File: config.mk
export PLATFORM = ihp-sg13g2
export DESIGN_NAME = router_ram_fifo_ctrl
export DESIGN_NICKNAME = d
export VERILOG_FILES = /design/src/rtl/router_pkg.sv /design/src/rtl/router_skid_fifo.sv /design/src/rtl/router_ram_fifo_ctrl.sv
export SDC_FILE = /design/constraint.sdc
export NUM_CORES = 1
export LEC_CHECK = 0
export ABC_AREA = 0
export BUFFER_PORTS_ARGS = -buffer_cell sg13g2_buf_2
export CORE_ASPECT_RATIO = 1.1
export CORE_MARGIN = 20
export CORE_UTILIZATION = 45
export DETAILED_ROUTE_END_ITERATION = 16
export PLACE_DENSITY_LB_ADDON = 0.2
export SLEW_MARGIN = 20
export SYNTH_ARGS = -nofsm -noshare
export SYNTH_HDL_FRONTEND = slang
export SYNTH_SLANG_ARGS = --single-unit
export TNS_END_PERCENT = 20
File: constraint.sdc
create_clock -name clk -period 1.6 [get_ports clk]
set_input_delay 0.16 -clock clk [delete_from_list [all_inputs] [get_ports clk]]
set_output_delay 0.16 -clock clk [all_outputs]
set_load 0.02 [all_outputs]
File: src/rtl/router_pkg.sv
// rtl/router_pkg.sv - shared sizes for the router RAM FIFO front end
package router_pkg;
    localparam int ROUTER_FLIT_W     = 73;
    localparam int ROUTER_RAM_AW     = 2;
    localparam int ROUTER_RAM_RD_LAT = 2;
    localparam int ROUTER_SKID_D     = 3;

    typedef logic [ROUTER_FLIT_W-1:0] router_flit_t;
endpackage

File: src/rtl/router_skid_fifo.sv
// rtl/router_skid_fifo.sv - registered first-word-fall-through skid FIFO
module router_skid_fifo
    import router_pkg::*;
#(
    parameter  int DATA_W = ROUTER_FLIT_W,
    parameter  int DEPTH  = ROUTER_SKID_D,
    localparam int CW     = $clog2(DEPTH + 1),
    localparam int PW     = (DEPTH > 1) ? $clog2(DEPTH) : 1
) (
    input  logic              clk,
    input  logic              rst,
    input  logic              s_tvalid,
    input  logic [DATA_W-1:0] s_tdata,
    output logic              m_tvalid,
    input  logic              m_tready,
    output logic [DATA_W-1:0] m_tdata,
    output logic [CW-1:0]     count
);
    logic [DATA_W-1:0] mem [DEPTH];
    logic [PW-1:0]     wr_ptr;
    logic [PW-1:0]     rd_ptr;
    logic              push;
    logic              pop;

    function automatic logic [PW-1:0] next_ptr(input logic [PW-1:0] p);
        return (p == PW'(DEPTH - 1)) ? '0 : p + 1'b1;
    endfunction

    assign push     = s_tvalid;
    assign pop      = m_tvalid && m_tready;
    assign m_tvalid = (count != '0);
    assign m_tdata  = mem[rd_ptr];

    always_ff @(posedge clk) begin
        if (rst) begin
            wr_ptr <= '0;
            rd_ptr <= '0;
            count  <= '0;
        end else begin
            if (push) wr_ptr <= next_ptr(wr_ptr);
            if (pop)  rd_ptr <= next_ptr(rd_ptr);
            count <= count + CW'(push) - CW'(pop);
        end
    end

    always_ff @(posedge clk) begin
        if (push) mem[wr_ptr] <= s_tdata;
    end

    // The producer has no ready; it must reserve space before issuing reads.
    overflow_chk: assert property (@(posedge clk) disable iff (rst)
        !(push && !pop && count == CW'(DEPTH)));
endmodule

File: src/rtl/router_ram_fifo_ctrl.sv
// rtl/router_ram_fifo_ctrl.sv - stream-to-RAM FIFO controller hiding RAM read latency
module router_ram_fifo_ctrl
    import router_pkg::*;
#(
    parameter int DATA_W = ROUTER_FLIT_W,
    parameter int ADDR_W = ROUTER_RAM_AW,
    parameter int RD_LAT = ROUTER_RAM_RD_LAT,
    parameter int SKID_D = ROUTER_SKID_D,
    parameter int CNT_W  = 3
) (
    input  logic              clk,
    input  logic              rst,
    input  logic              in_valid,
    output logic              in_ready,
    input  logic [DATA_W-1:0] in_data,
    output logic              out_valid,
    input  logic              out_ready,
    output logic [DATA_W-1:0] out_data,
    output logic              ram_wr_en,
    output logic [ADDR_W-1:0] ram_wr_addr,
    output logic [DATA_W-1:0] ram_wr_data,
    output logic              ram_rd_en,
    output logic [ADDR_W-1:0] ram_rd_addr,
    input  logic [DATA_W-1:0] ram_rd_data,
    output logic [CNT_W-1:0]  occ_count
);
    localparam int          DEPTH   = 2 ** ADDR_W;
    localparam int          RAM_CW  = ADDR_W + 1;
    localparam int          SKID_CW = $clog2(SKID_D + 1);
    localparam int unsigned SKID_DU = SKID_D;

    logic [ADDR_W-1:0]  wr_ptr;
    logic [ADDR_W-1:0]  rd_ptr;
    logic [RAM_CW-1:0]  ram_cnt;
    logic [RD_LAT-1:0]  inflight;
    logic [SKID_CW-1:0] skid_cnt;
    int unsigned        inflight_cnt;
    logic               push;
    logic               pop;
    logic               rd_go;

    always_comb begin
        inflight_cnt = 0;
        for (int i = 0; i < RD_LAT; i++) begin
            inflight_cnt = inflight_cnt + 32'(inflight[i]);
        end
    end

    assign in_ready = (ram_cnt != RAM_CW'(DEPTH)) && !rst;
    assign push     = in_valid && in_ready;
    assign pop      = out_valid && out_ready;

    // Issue a read only when the skid FIFO is guaranteed a free slot on return.
    assign rd_go = !rst && (ram_cnt != '0)
                 && ((32'(skid_cnt) + inflight_cnt - 32'(pop)) < SKID_DU);

    assign ram_wr_en   = push;
    assign ram_wr_addr = wr_ptr;
    assign ram_wr_data = in_data;
    assign ram_rd_en   = rd_go;
    assign ram_rd_addr = rd_ptr;

    always_ff @(posedge clk) begin
        if (rst) begin
            wr_ptr    <= '0;
            rd_ptr    <= '0;
            ram_cnt   <= '0;
            inflight  <= '0;
            occ_count <= '0;
        end else begin
            if (push)  wr_ptr <= wr_ptr + 1'b1;
            if (rd_go) rd_ptr <= rd_ptr + 1'b1;
            ram_cnt  <= ram_cnt + RAM_CW'(push) - RAM_CW'(rd_go);
            inflight <= (inflight << 1) | RD_LAT'(rd_go);
            // Words only enter by push and leave by pop, so this equals ram+inflight+skid.
            occ_count <= occ_count + CNT_W'(push) - CNT_W'(pop);
        end
    end

    router_skid_fifo #(
        .DATA_W (DATA_W),
        .DEPTH  (SKID_D)
    ) u_skid (
        .clk      (clk),
        .rst      (rst),
        .s_tvalid (inflight[RD_LAT-1]),
        .s_tdata  (ram_rd_data),
        .m_tvalid (out_valid),
        .m_tready (out_ready),
        .m_tdata  (out_data),
        .count    (skid_cnt)
    );
endmodule

# After elaboration in Yosys (flattened, before gate mapping)
# Memory sizes are Yosys's and may differ from the RTL's. A register that Yosys moved wholly into a read port is not among the register bits.
# Index checks and enable logic that the tools add are counted.
# word_totals
mem_count	1
ram_bits	219
reg_bits	18
in_bits	150
# memory_table
memory	depth	width	rd	rd_ports_with_merged_regs	wr	line_no	rtl
u_skid.mem	3	73	1	1	1	router_skid_fifo.sv:19	logic [DATA_W-1:0] mem [DEPTH];
# classes
magnitude_cmp	1
bitwise_logic	1
muxes	6
n_eq_ne	3
reduce_logical	8
n_addsub	13
# ops
cell	count
$lt A32 B2 Y1 const B	1
$add A2 B1 Y2 const B	4
$mux W2	4
$add A3 B1 Y3	2
$sub A3 B1 Y3	2
$logic_and A1 B1 Y1	5
$eq A2 B2 Y1 const B	2
$sub A3 B1 Y4	1
$add A2 B2 Y3	1
$ne A3 B3 Y1 const B	1
$reduce_bool A3 Y1	1
$add A1 B1 Y2	1
$add A2 B1 Y2	1
$mux W1	2
$or A2 B1 Y2	1
$reduce_bool A2 Y1	1
$sub A2 B1 Y2	1
$logic_not A1 Y1	1

# Logic depth before layout (Yosys ltp)
# Gate-level depths: netlist of the first run.
# logic_depth
depth_word	6
depth_mapped	8

# Modules after synthesis
# From an unflattened synthesis of the first run, not the netlist that was laid out.
# hier_totals
cells_unflattened	990
hier_area_um2	20756.7
# modules_own_cells
mod	instances	seq_area_each_um2	area_each_um2	cells_each
router_skid_fifo	1	11120.5	18851.6	828
router_ram_fifo_ctrl	1	587.9	1905.1	162

# Worst setup path before layout of the first run
# OpenSTA, ideal clock, no wires.
# synth_path
path_type	register to register
start	register u_skid.count[1]
end	register occ_count[2]
arrival_ns	0.932
path_stages_with_launch	8
slack_ns	0.544
setup_time_ns	0.124
required_ns	1.476
cell_sequence	dfrbpq_1 buf_16 or2_2 nand2_2 buf_8 or4_2 a21o_1 a21oi_2
# synth_between
elab_chain_len	3
# synth_rtl
element	line_no	rtl
from (decl)	router_skid_fifo.sv:17	output logic [CW-1:0] count
from (signal assigned)	router_skid_fifo.sv:42	count <= count + CW'(push) - CW'(pop);
$reduce_bool A2 Y1	router_skid_fifo.sv:31	assign m_tvalid = (count != '0);
via out_valid	router_ram_fifo_ctrl.sv:16	output logic out_valid,
$logic_and A1 B1 Y1	router_ram_fifo_ctrl.sv:51	assign pop = out_valid && out_ready;
$sub A3 B1 Y3	router_ram_fifo_ctrl.sv:76	occ_count <= occ_count + CNT_W'(push) - CNT_W'(pop);
to (signal assigned)	router_ram_fifo_ctrl.sv:76	
to (decl)	router_ram_fifo_ctrl.sv:25	output logic [CNT_W-1:0] occ_count
# The timed path passes the listed nets, and every way through them passes these cells.
# A chain may end at the register's enable or synchronous reset.

==> impl_metrics.json, run 1 <==
{
  "die_h_um": 264,
  "rsz0062_at_grt": "no",
  "path_clk_slew_ns": 0.03,
  "seq_area_frac_synth_pct": 57.1,
  "wl_per_cell_um": 25.2,
  "numCtsBuffers": 39,
  "cp_data_required_time_ns": 1.44,
  "area_growth_syn_to_layout_pct": 21.1,
  "grt_max_degree": 9,
  "synth_seq_cells": 239,
  "drc_errors": 0,
  "drv_slew": 0,
  "p_clk_share_pct": 24.1,
  "synth_common_cells": "dfrbpq_1 (239), mux2_1 (220), buf_1 (93)",
  "r2r_end": "occ_count[2]",
  "fill_cells": 2371,
  "htree_levels": 3,
  "yosysMostFrequentCell": "dfrbpq_1",
  "syn_area_per_cell_sq_um": 20.9,
  "pwr-share-seq_pct": 55.4,
  "power_leakage_nw": 1390,
  "p_comb_share_pct": 20.5,
  "critPathKind": "reg -> out",
  "r2r_start": "u_skid.count[1]",
  "post-route-min-period_ns": 1.45,
  "p_int_w": 0.0165,
  "end_kind": "output port",
  "fin_crit_sh_pct": 90.5,
  "grt_pass1_wl_mm": 54.1,
  "synth_top_area_share_pct": 57.1,
  "hold_start": "ram_rd_data[42]",
  "min_to": "u_skid.mem[1][42]",
  "dp_slack_ns": 0.292,
  "core.rowCount": 58,
  "dieArea_sq_um": 64300,
  "hold_viol": 0,
  "cts_sinks": 239,
  "die_w_um": 244,
  "taps": 0,
  "gr-total-overflow": 0,
  "status": "finished, final reports clean",
  "num_io_pins": 307,
  "drive_gt1_share_pct": 17.4,
  "n_antenna_cell": 0,
  "critPathLaunchType": "flip-flop",
  "p_sw_share_pct": 20.9,
  "max_slew_margin_pct": 89.2,
  "hold_depth": 2,
  "synth_top_cell_by_area": "dfrbpq_1",
  "setup_tns_ns": 0,
  "first_pass_iters": 4,
  "multiInputGateArea_sq_um": 7300,
  "setup_viol": 0,
  "synth.yosys.warnings": 1,
  "grtUsageTotal_pct": 7.19,
  "portBuffers": 160,
  "ir_worst_vdd_v": 0.0148,
  "finalWirelength_mm": 34.8,
  "worst_pin_slew_ns": 0.270,
  "power-per-cell-area_nw_per_um2": 841,
  "arrival_ns": 1.29,
  "reg2regPathDepth": 7,
  "syn-instance-count": 979,
  "synthFlopType": "dfrbpq_1",
  "drtIter0Drc": 197,
  "drv_fanout": 0,
  "syn-cell-area_sq_um": 20500,
  "crit_fanout": 8,
  "cts_root_buf": "buf_8",
  "hold_path_class": "in -> reg",
  "fin_nets": 1532,
  "register_area_sq_um": 11700,
  "grt_pass1_vias": 8124,
  "initial_core_util_pct": 46.1,
  "viasPerCell": 5.23,
  "via_count": 7234,
  "core_sq_um": 44500,
  "antenna_found_initial": 0,
  "reg2reg_slack_ns": 0.41,
  "tritoncts": "built",
  "ant_nets": 0,
  "fmax_mhz": 691,
  "skew_ns": 0.00595,
  "synthTopCellsByArea": "dfrbpq_1 (57%), mux2_1 (19%), a21oi_1 (3.7%)",
  "fin_ws_ns": 0.152,
  "p_sw_w": 0.00437,
  "dp_hpwl_mm": 27.2,
  "insertion_delay_ns": 0.29,
  "max-cap-violations": 0,
  "gp_congestion": 0.531,
  "clockBufferDepth": 3,
  "yosysUniqueCellTypes": 35
}
per-layer routing:
metal   GRT usage (%)  wire, um
Metal2           16.4     18000
Metal3           12.6     16700
Metal4         0.0611       118
Metal5              0        15
cell type report:
cell class,count,share of cell area [%]
Clock buffer,41,6.70
Clock inverter,1,0.0219
Inverter,9,0.256
Multi-Input combinational cell,591,29.4
Sequential cell,239,47.2
Tie cell,239,6.98
Timing Repair Buffer,263,9.48
cell usage in the layout, fill, tap and decap left out, types with 7 or more instances in the layout:
cell type,netlist,routed
tiehi,1,239
dfrbpq_1,239,238
mux2_1,220,220
buf_2,25,180
a21oi_1,84,84
nor2b_1,79,79
o21ai_1,79,79
nand2_1,76,76
buf_1,93,74
buf_16,2,32
buf_8,17,15
nor2_1,12,12
inv_1,7,8
xnor2_1,7,7
power groups by stage:
stage / Clock, W / Sequential, W / Combinational [W]
5_1_grt: 0.00532 / 0.0117 / 0.00472
3_5_place_dp: 0 / 0.0116 / 0.00434
6_report: 0.00504 / 0.0116 / 0.00429
4_1_cts: 0.00513 / 0.0116 / 0.00437
2_1_floorplan: 0 / 0.0114 / 0.00324
3_3_place_gp: 0 / 0.0116 / 0.00428
critical path, stage by stage (launching register included):
cell and delay (ns):
dfrbpq_2 0.28, buf_8 0.13, buf_4 0.11, buf_1 0.13, a21oi_1 0.08, o21ai_1 0.12
buf_2 0.14
how the worst max path moves through the flow:
stage	start	endpoint	slack, ns	cells past startpoint
2_1_floorplan	u_skid.count[1]	occ_count[2]	0.54	7
3_3_place_gp	flip-flop	out_data[47]	0.32	6
3_5_place_dp	flip-flop	out_data[47]	0.29	6
4_1_cts	flip-flop	out_data[35]	0.06	5
5_1_grt	flip-flop	out_data[47]	0.008	6
6_report	flip-flop	out_data[47]	0.15	6
stage by stage:
step / std cells / hold slack [ns] / utilization [%] / total power, W / cell area (sq um)
3_3_place_gp: 1341 / 0.272 / 52.0 / 0.0159 / 23200
5_1_grt: 1383 / 0.0411 / 55.8 / 0.0218 / 24800
4_1_cts: 1383 / 0.0491 / 55.8 / 0.0211 / 24800
3_5_place_dp: 1341 / 0.274 / 52.0 / 0.0160 / 23200
2_1_floorplan: 1217 / 0.263 / - / 0.0146 / 22200
6_report: 1383 / 0.0783 / 55.8 / 0.0209 / 24800
timing repair:
item                       in CTS  in global routing
setup buffers                   0                  0
resized for setup               1                  5
setup endpoints to repair      16                  6
hold endpoints to repair        0                  0
hold buffers                    0                  0
cell families (layout without fill, tap and decap cells):
group / count (synthesis) / after routing / synth area share, %
flip-flops: 239 / 239 / 57.1
multiplexers: 220 / 220 / 19.5
XOR/XNOR: 8 / 8 / 0.566
other: 1 / 239 / 0.0354
buffers and inverters: 148 / 314 / 7.25
AO/OA/AOI/OAI: 169 / 169 / 7.60
AND/OR/NAND/NOR: 194 / 194 / 7.98
registers in the layout, indices dropped and copies added (netlist names), named ones only:
signal and flops:
inflight 2, occ_count 3, ram_cnt 3, ram_rd_addr 2, ram_wr_addr 2, u_skid.count 2, u_skid.mem 219, u_skid.rd_ptr 2
u_skid.wr_ptr 2
(Power assumes the default switching activity.)
==> inputs of run 2 (changes only) <==
--- a/config.mk
+++ b/config.mk
@@ -7,7 +7,7 @@
 export LEC_CHECK = 0
 export ABC_AREA = 0
 export BUFFER_PORTS_ARGS = -buffer_cell sg13g2_buf_2
-export CORE_ASPECT_RATIO = 1.1
+export CORE_ASPECT_RATIO = 0.9
 export CORE_MARGIN = 20
 export CORE_UTILIZATION = 45
 export DETAILED_ROUTE_END_ITERATION = 16
==> run 2 against run 1 <==
Effect of this change:
- clock-buffer cell count is the same
- wire length shrank 0.41%
- clock skew is 0.0016 ns higher
- critical path type unchanged
- largest cell class unchanged
- highest routed layer is now Metal4
==> impl_metrics.json, run 2 (synthesis results as in run 1) <==
{
  "status": "finished, final reports clean",
  "hold_viol": 0,
  "numCtsBuffers": 39,
  "viasPerCell": 5.28,
  "clockBufferDepth": 3,
  "grt_max_degree": 9,
  "initial_core_util_pct": 46.4,
  "crit_family": "buffers and inverters",
  "die_h_um": 243,
  "power_leakage_nw": 1370,
  "first_pass_iters": 4,
  "route.metal3.wl_mm": 16.5,
  "grt_pass1_wl_mm": 53.9,
  "portBuffers": 160,
  "rsz0062_at_grt": "no",
  "core.rowCount": 52,
  "antenna_found_initial": 0,
  "drive_gt1_share_pct": 17.2,
  "cts_sinks": 239,
  "fin_crit_sh_pct": 88.5,
  "r2r_start": "u_skid.wr_ptr[0]",
  "hold_start": "rst",
  "grt_pass1_vias": 8122,
  "dp_slack_ns": 0.362,
  "slowest_stage": "dfrbpq_2",
  "crit_top_cell": "buf_8",
  "min_to": "ram_cnt[0]",
  "dp_hpwl_mm": 27.0,
  "grtUsageTotal_pct": 7.10,
  "wl_metal4_um": 285,
  "max_slew_margin_pct": 88.4,
  "tritoncts": "built",
  "worst_pin_slew_ns": 0.292,
  "hold_depth": 2,
  "fill_cells": 2352,
  "ir_worst_vdd_v": 0.0124,
  "r2r_end": "u_skid.mem[2][48]",
  "end_kind": "output port",
  "critPathLaunchType": "flip-flop",
  "num_io_pins": 307,
  "fin_util_pct": 56.2,
  "reg2reg_slack_ns": 0.37,
  "critPathKind": "reg -> out",
  "die_w_um": 265,
  "post-route-min-period_ns": 1.42,
  "drv_fanout": 0,
  "area_growth_syn_to_layout_pct": 21.0,
  "finalWirelength_mm": 34.7,
  "drc_errors": 0,
  "wl_metal2_mm": 17.9,
  "gp_congestion": 0.515,
  "reg2regPathDepth": 4,
  "worstPathCellList": "buf_8, buf_8, buf_1, a21oi_1, o21ai_1, buf_2",
  "setup_viol": 0,
  "taps": 0,
  "setup_tns_ns": 0,
  "top_regs": "u_skid.mem: 219 flops, occ_count: 3 flops, ram_cnt: 3 flops",
  "via_count": 7296,
  "insertion_delay_ns": 0.29,
  "final_common_cell": "tiehi",
  "fin_ws_ns": 0.183,
  "drv_slew": 0,
  "htree_levels": 3,
  "core_sq_um": 44200,
  "max-cap-violations": 0,
  "gr-total-overflow": 0,
  "wl_per_cell_um": 25.1,
  "cp_data_required_time_ns": 1.44,
  "ant_nets": 0,
  "cp.depth": 6,
  "most-common-layout-cells": "tiehi (239), dfrbpq_1 (237), mux2_1 (220)",
  "crit_fanout": 8,
  "dp.cells": 1339,
  "fmax_mhz": 706,
  "power-per-cell-area_nw_per_um2": 841,
  "n_antenna_cell": 0,
  "fin_nets": 1530,
  "top_register": "u_skid.mem",
  "skew_ns": 0.00754,
  "dieArea_sq_um": 64300,
  "arrival_ns": 1.26,
  "path_clk_slew_ns": 0.02,
  "holdWs_ns": 0.0478,
  "cts_root_buf": "buf_8",
  "drtIter0Drc": 231,
  "instances_no_fill": 1381,
  "cpPeakStageDelay_ns": 0.25,
  "path_buf_inv": 4,
  "largest_reg_flops": 219,
  "hold_path_class": "in -> reg",
  "cts_setup_buffers": 0
}
-- run 2: cell count changes in the layout (fill, tap and decap cells not counted) --
cell | previous run | this run
buf_4 | 3 | 2
dfrbpq_1 | 238 | 237
dfrbpq_2 | 1 | 2
buf_2 | 180 | 178
buf_1 | 74 | 75
-- run 2: worst reg2reg max path, stage delays in order, from the launching register on --
cell	delay, ns
dfrbpq_1	0.21
nand3b_1	0.10
buf_1	0.26
buf_1	0.31
mux2_1	0.22
-- run 2: layout make-up --
class	count	area, sq um	area share [%]
clock buffer	41	1660	6.71
clock inverter	1	5.44	0.0219
inverter	9	63.5	0.256
multi-input combinational	591	7300	29.4
sequential	239	11700	47.2
tie	239	1730	6.99
timing repair buffer	261	2330	9.39
-- run 2: where the power goes --
group	internal, W	total [W]	switching (W)
Sequential	0.0109	0.0116	0.000672
Combinational	0.00231	0.00429	0.00198
Clock	0.00331	0.00503	0.00172
Total	0.0165	0.0209	0.00437
-- run 2: through the flow --
step	power [W]	cell area, sq um
6_report	0.0209	24800
5_1_grt	0.0218	24800
4_1_cts	0.0211	24800
3_5_place_dp	0.0160	23100
3_3_place_gp	0.0159	23100
2_1_floorplan	0.0146	22200
-- run 2: timing repair --
item	4_1_cts	5_1_grt
endpoints found under the setup margin	0	28
hold buffers	0	0
resized for setup	0	2
-- run 2: worst max path at each step --
stage	endpoint	slack [ns]	from
6_report	out_data[31]	0.18	flip-flop
5_1_grt	out_data[14]	0.04	flip-flop
4_1_cts	out_data[17]	0.05	flip-flop
3_5_place_dp	u_skid.mem[0][35]	0.36	inflight[1]
3_3_place_gp	u_skid.mem[0][35]	0.39	inflight[1]
2_1_floorplan	occ_count[2]	0.54	u_skid.count[1]
-- run 2: per-layer routing --
metal	share of wire, %	global-route usage (%)
Metal2	52	16.3
Metal3	48	12.4
Metal4	0.82	0.0405
Metal5	0	0
==> inputs of run 3 (changes only) <==
--- a/config.mk
+++ b/config.mk
@@ -15,5 +15,6 @@
 export SLEW_MARGIN = 20
 export SYNTH_ARGS = -nofsm -noshare
 export SYNTH_HDL_FRONTEND = slang
+export SYNTH_HIERARCHICAL = 1
 export SYNTH_SLANG_ARGS = --single-unit
 export TNS_END_PERCENT = 20
==> run 3 against run 2 <==
Effect of this change:
- cell area increased by 0.93%
- sequential cell count unchanged
- final cell count increased by 1.7%
- clock-buffer cell count unchanged
- worst hold slack improved by 0.030 ns
- synthesized cell count increased by 1.1%
- non-clock buffer count increased by 10
- critical endpoint is now ram_rd_en
- largest cell class unchanged
==> impl_metrics.json, run 3 <==
{
  "status": "finished, final reports clean",
  "dp_hpwl_mm": 27.4,
  "grt_pass1_vias": 8078,
  "fin_crit_sh_pct": 91.7,
  "fmax_mhz": 681,
  "hold_path_class": "in -> reg",
  "insertion_delay_ns": 0.29,
  "highest_layer": "Metal4",
  "r2r_end": "ram_cnt[1]",
  "crit_fanout": 8,
  "portBuffers": 160,
  "initial_core_util_pct": 45.8,
  "final_common_cell": "tiehi",
  "setup_tns_ns": 0,
  "arrival_ns": 1.31,
  "viasPerCell": 5.32,
  "max-cap-violations": 0,
  "num_io_pins": 307,
  "clockBufferDepth": 3,
  "largest_reg_flops": 219,
  "syn_area_per_cell_sq_um": 21.0,
  "synth_xor_area_share_pct": 0.350,
  "first_pass_iters": 4,
  "wl_metal4_um": 222,
  "synth-simple-area-share_pct": 8.34,
  "setup_viol": 0,
  "drv_slew": 0,
  "finalWirelength_mm": 35.5,
  "synth_comb_area_leader": "multiplexers",
  "drv_fanout": 0,
  "worst_pin_slew_ns": 0.291,
  "cts_sinks": 239,
  "ir_worst_vdd_v": 0.0185,
  "syn-instance-count": 990,
  "yosysUniqueCellTypes": 35,
  "htree_levels": 3,
  "die_h_um": 244,
  "post-route-min-period_ns": 1.47,
  "core.rowCount": 53,
  "synth.yosys.warnings": 4,
  "n_antenna_cell": 0,
  "grt_max_degree": 9,
  "holdWs_ns": 0.0781,
  "reg2regPathDepth": 8,
  "via_count": 7471,
  "hold_buffers": 0,
  "synthTopCellsByArea": "dfrbpq_1 (56%), mux2_1 (19%), a21oi_1 (3.7%)",
  "critPathKind": "reg -> out",
  "gp_congestion": 0.513,
  "grtUsageTotal_pct": 7.15,
  "rsz0062_at_grt": "no",
  "end_kind": "output port",
  "synth_compound_area_share_pct": 7.78,
  "syn-cell-area_sq_um": 20800,
  "numCtsBuffers": 39,
  "synth_top_cell_by_area": "dfrbpq_1",
  "crit_start": "u_skid/count[0]",
  "max_slew_margin_pct": 88.4,
  "gr-total-overflow": 0,
  "taps": 0,
  "route.metal3.wl_mm": 16.5,
  "seq_area_frac_synth_pct": 56.4,
  "wl_metal2_mm": 18.8,
  "fin_nets": 1553,
  "antenna_found_initial": 0,
  "drive_gt1_share_pct": 17.0,
  "endpoint": "ram_rd_en",
  "cts_root_buf": "buf_8",
  "power-per-cell-area_nw_per_um2": 837,
  "top_register": "u_skid/mem",
  "path_clk_slew_ns": 0.02,
  "synth_common_cells": "dfrbpq_1 (239), mux2_1 (220), buf_1 (94)",
  "wl_per_cell_um": 25.3,
  "top_regs": "u_skid/mem: 219 flops, occ_count: 3 flops, ram_cnt: 3 flops",
  "die_w_um": 266,
  "area_growth_syn_to_layout_pct": 20.6,
  "yosysMostFrequentCell": "dfrbpq_1",
  "power_leakage_nw": 1430,
  "synth.area.mux_share_pct": 19.5,
  "r2r_start": "u_skid/count[0]",
  "dieArea_sq_um": 64900,
  "drc_errors": 0,
  "tritoncts": "built",
  "ant_nets": 0,
  "synth_seq_cells": 239,
  "synthFlopType": "dfrbpq_1",
  "skew_ns": 0.00581,
  "synth_top_area_share_pct": 56.4,
  "hold_viol": 0,
  "critPathLaunchType": "flip-flop",
  "core_sq_um": 45300,
  "grt_pass1_wl_mm": 54.5,
  "drtIter0Drc": 210,
  "most-common-layout-cells": "tiehi (239), dfrbpq_1 (236), mux2_1 (220)",
  "cp_data_required_time_ns": 1.44,
  "reg2reg_slack_ns": 0.37
}
==> run 3: changes by cell type after synthesis, moves of 3 or more <==
cell and change:
nor3_1 -3, buf_8 -10, a21o_1 +3, xnor2_1 -4, nand2_1 +4, and3_1 +3
mux2_2 +3, nand3b_1 +3, buf_16 +7, nand2b_1 +3
==> run 3: worst min path at each step <==
stage / cells past startpoint / endpoint / from / slack, ns
after floorplan: 2 / flip-flop / out_ready / 0.28
after detailed placement: 1 / u_skid/mem[0][36] / u_skid/mem[0][36] / 0.31
after CTS: 2 / u_skid/mem[0][54] / ram_rd_data[54] / 0.05
after global routing: 2 / u_skid/mem[0][67] / ram_rd_data[67] / 0.04
after global placement: 1 / u_skid/mem[0][5] / u_skid/mem[0][5] / 0.31
final: 2 / u_skid/mem[0][54] / ram_rd_data[54] / 0.08
==> run 3: layout make-up <==
| cell class | count | area (sq um) |
|---|---|---|
| multi-input combinational | 604 | 7470 |
| clock buffer | 41 | 1660 |
| inverter | 9 | 61.7 |
| clock inverter | 1 | 5.44 |
| sequential | 239 | 11700 |
| tie | 239 | 1730 |
| fill | 2428 | 20300 |
| timing repair buffer | 271 | 2390 |
==> run 3: power breakdown <==
part,switching (W),internal (W)
combinational,0.00198,0.00235
sequential,0.000686,0.0109
clock,0.00174,0.00332
total,0.00440,0.0166
==> run 3: through the flow <==
step	worst slack (ns)	total power [W]	std cells	util, %	cell area, sq um
detailed placement	0.228	0.0160	1359	51.5	23300
global route	0.0131	0.0218	1404	55.3	25000
global placement	0.312	0.0159	1359	51.5	23300
CTS	0.00866	0.0211	1401	55.2	25000
floorplan	0.277	0.0147	1227	-	22500
finish	0.132	0.0210	1404	55.3	25000
==> run 3: cells by family after synthesis <==
group	Yosys count
flip-flops	239
multiplexers	223
AND/OR/NAND/NOR	202
AO/OA/AOI/OAI	174
buffers and inverters	145
XOR/XNOR	5
other	2
==> run 3: worst max-delay path, cell delays in order (launching register included) <==
cell      delay [ns]
dfrbpq_2        0.20
or2_1           0.14
and2_1          0.10
a221oi_1        0.18
nand4_1         0.13
buf_4           0.14
inv_8           0.03
buf_2           0.10
==> run 3: what timing repair did <==
item	CTS	global route
gates resized for setup	1	5
setup endpoints to repair	1	12
setup buffers	0	3
pin swaps	0	3
==> run 3: metal layers <==
layer	GRT usage, %	up-vias
Metal5	0	-
Metal4	0.0602	0
Metal3	12.2	52
Metal2	16.7	3312
Metal1	-	4107
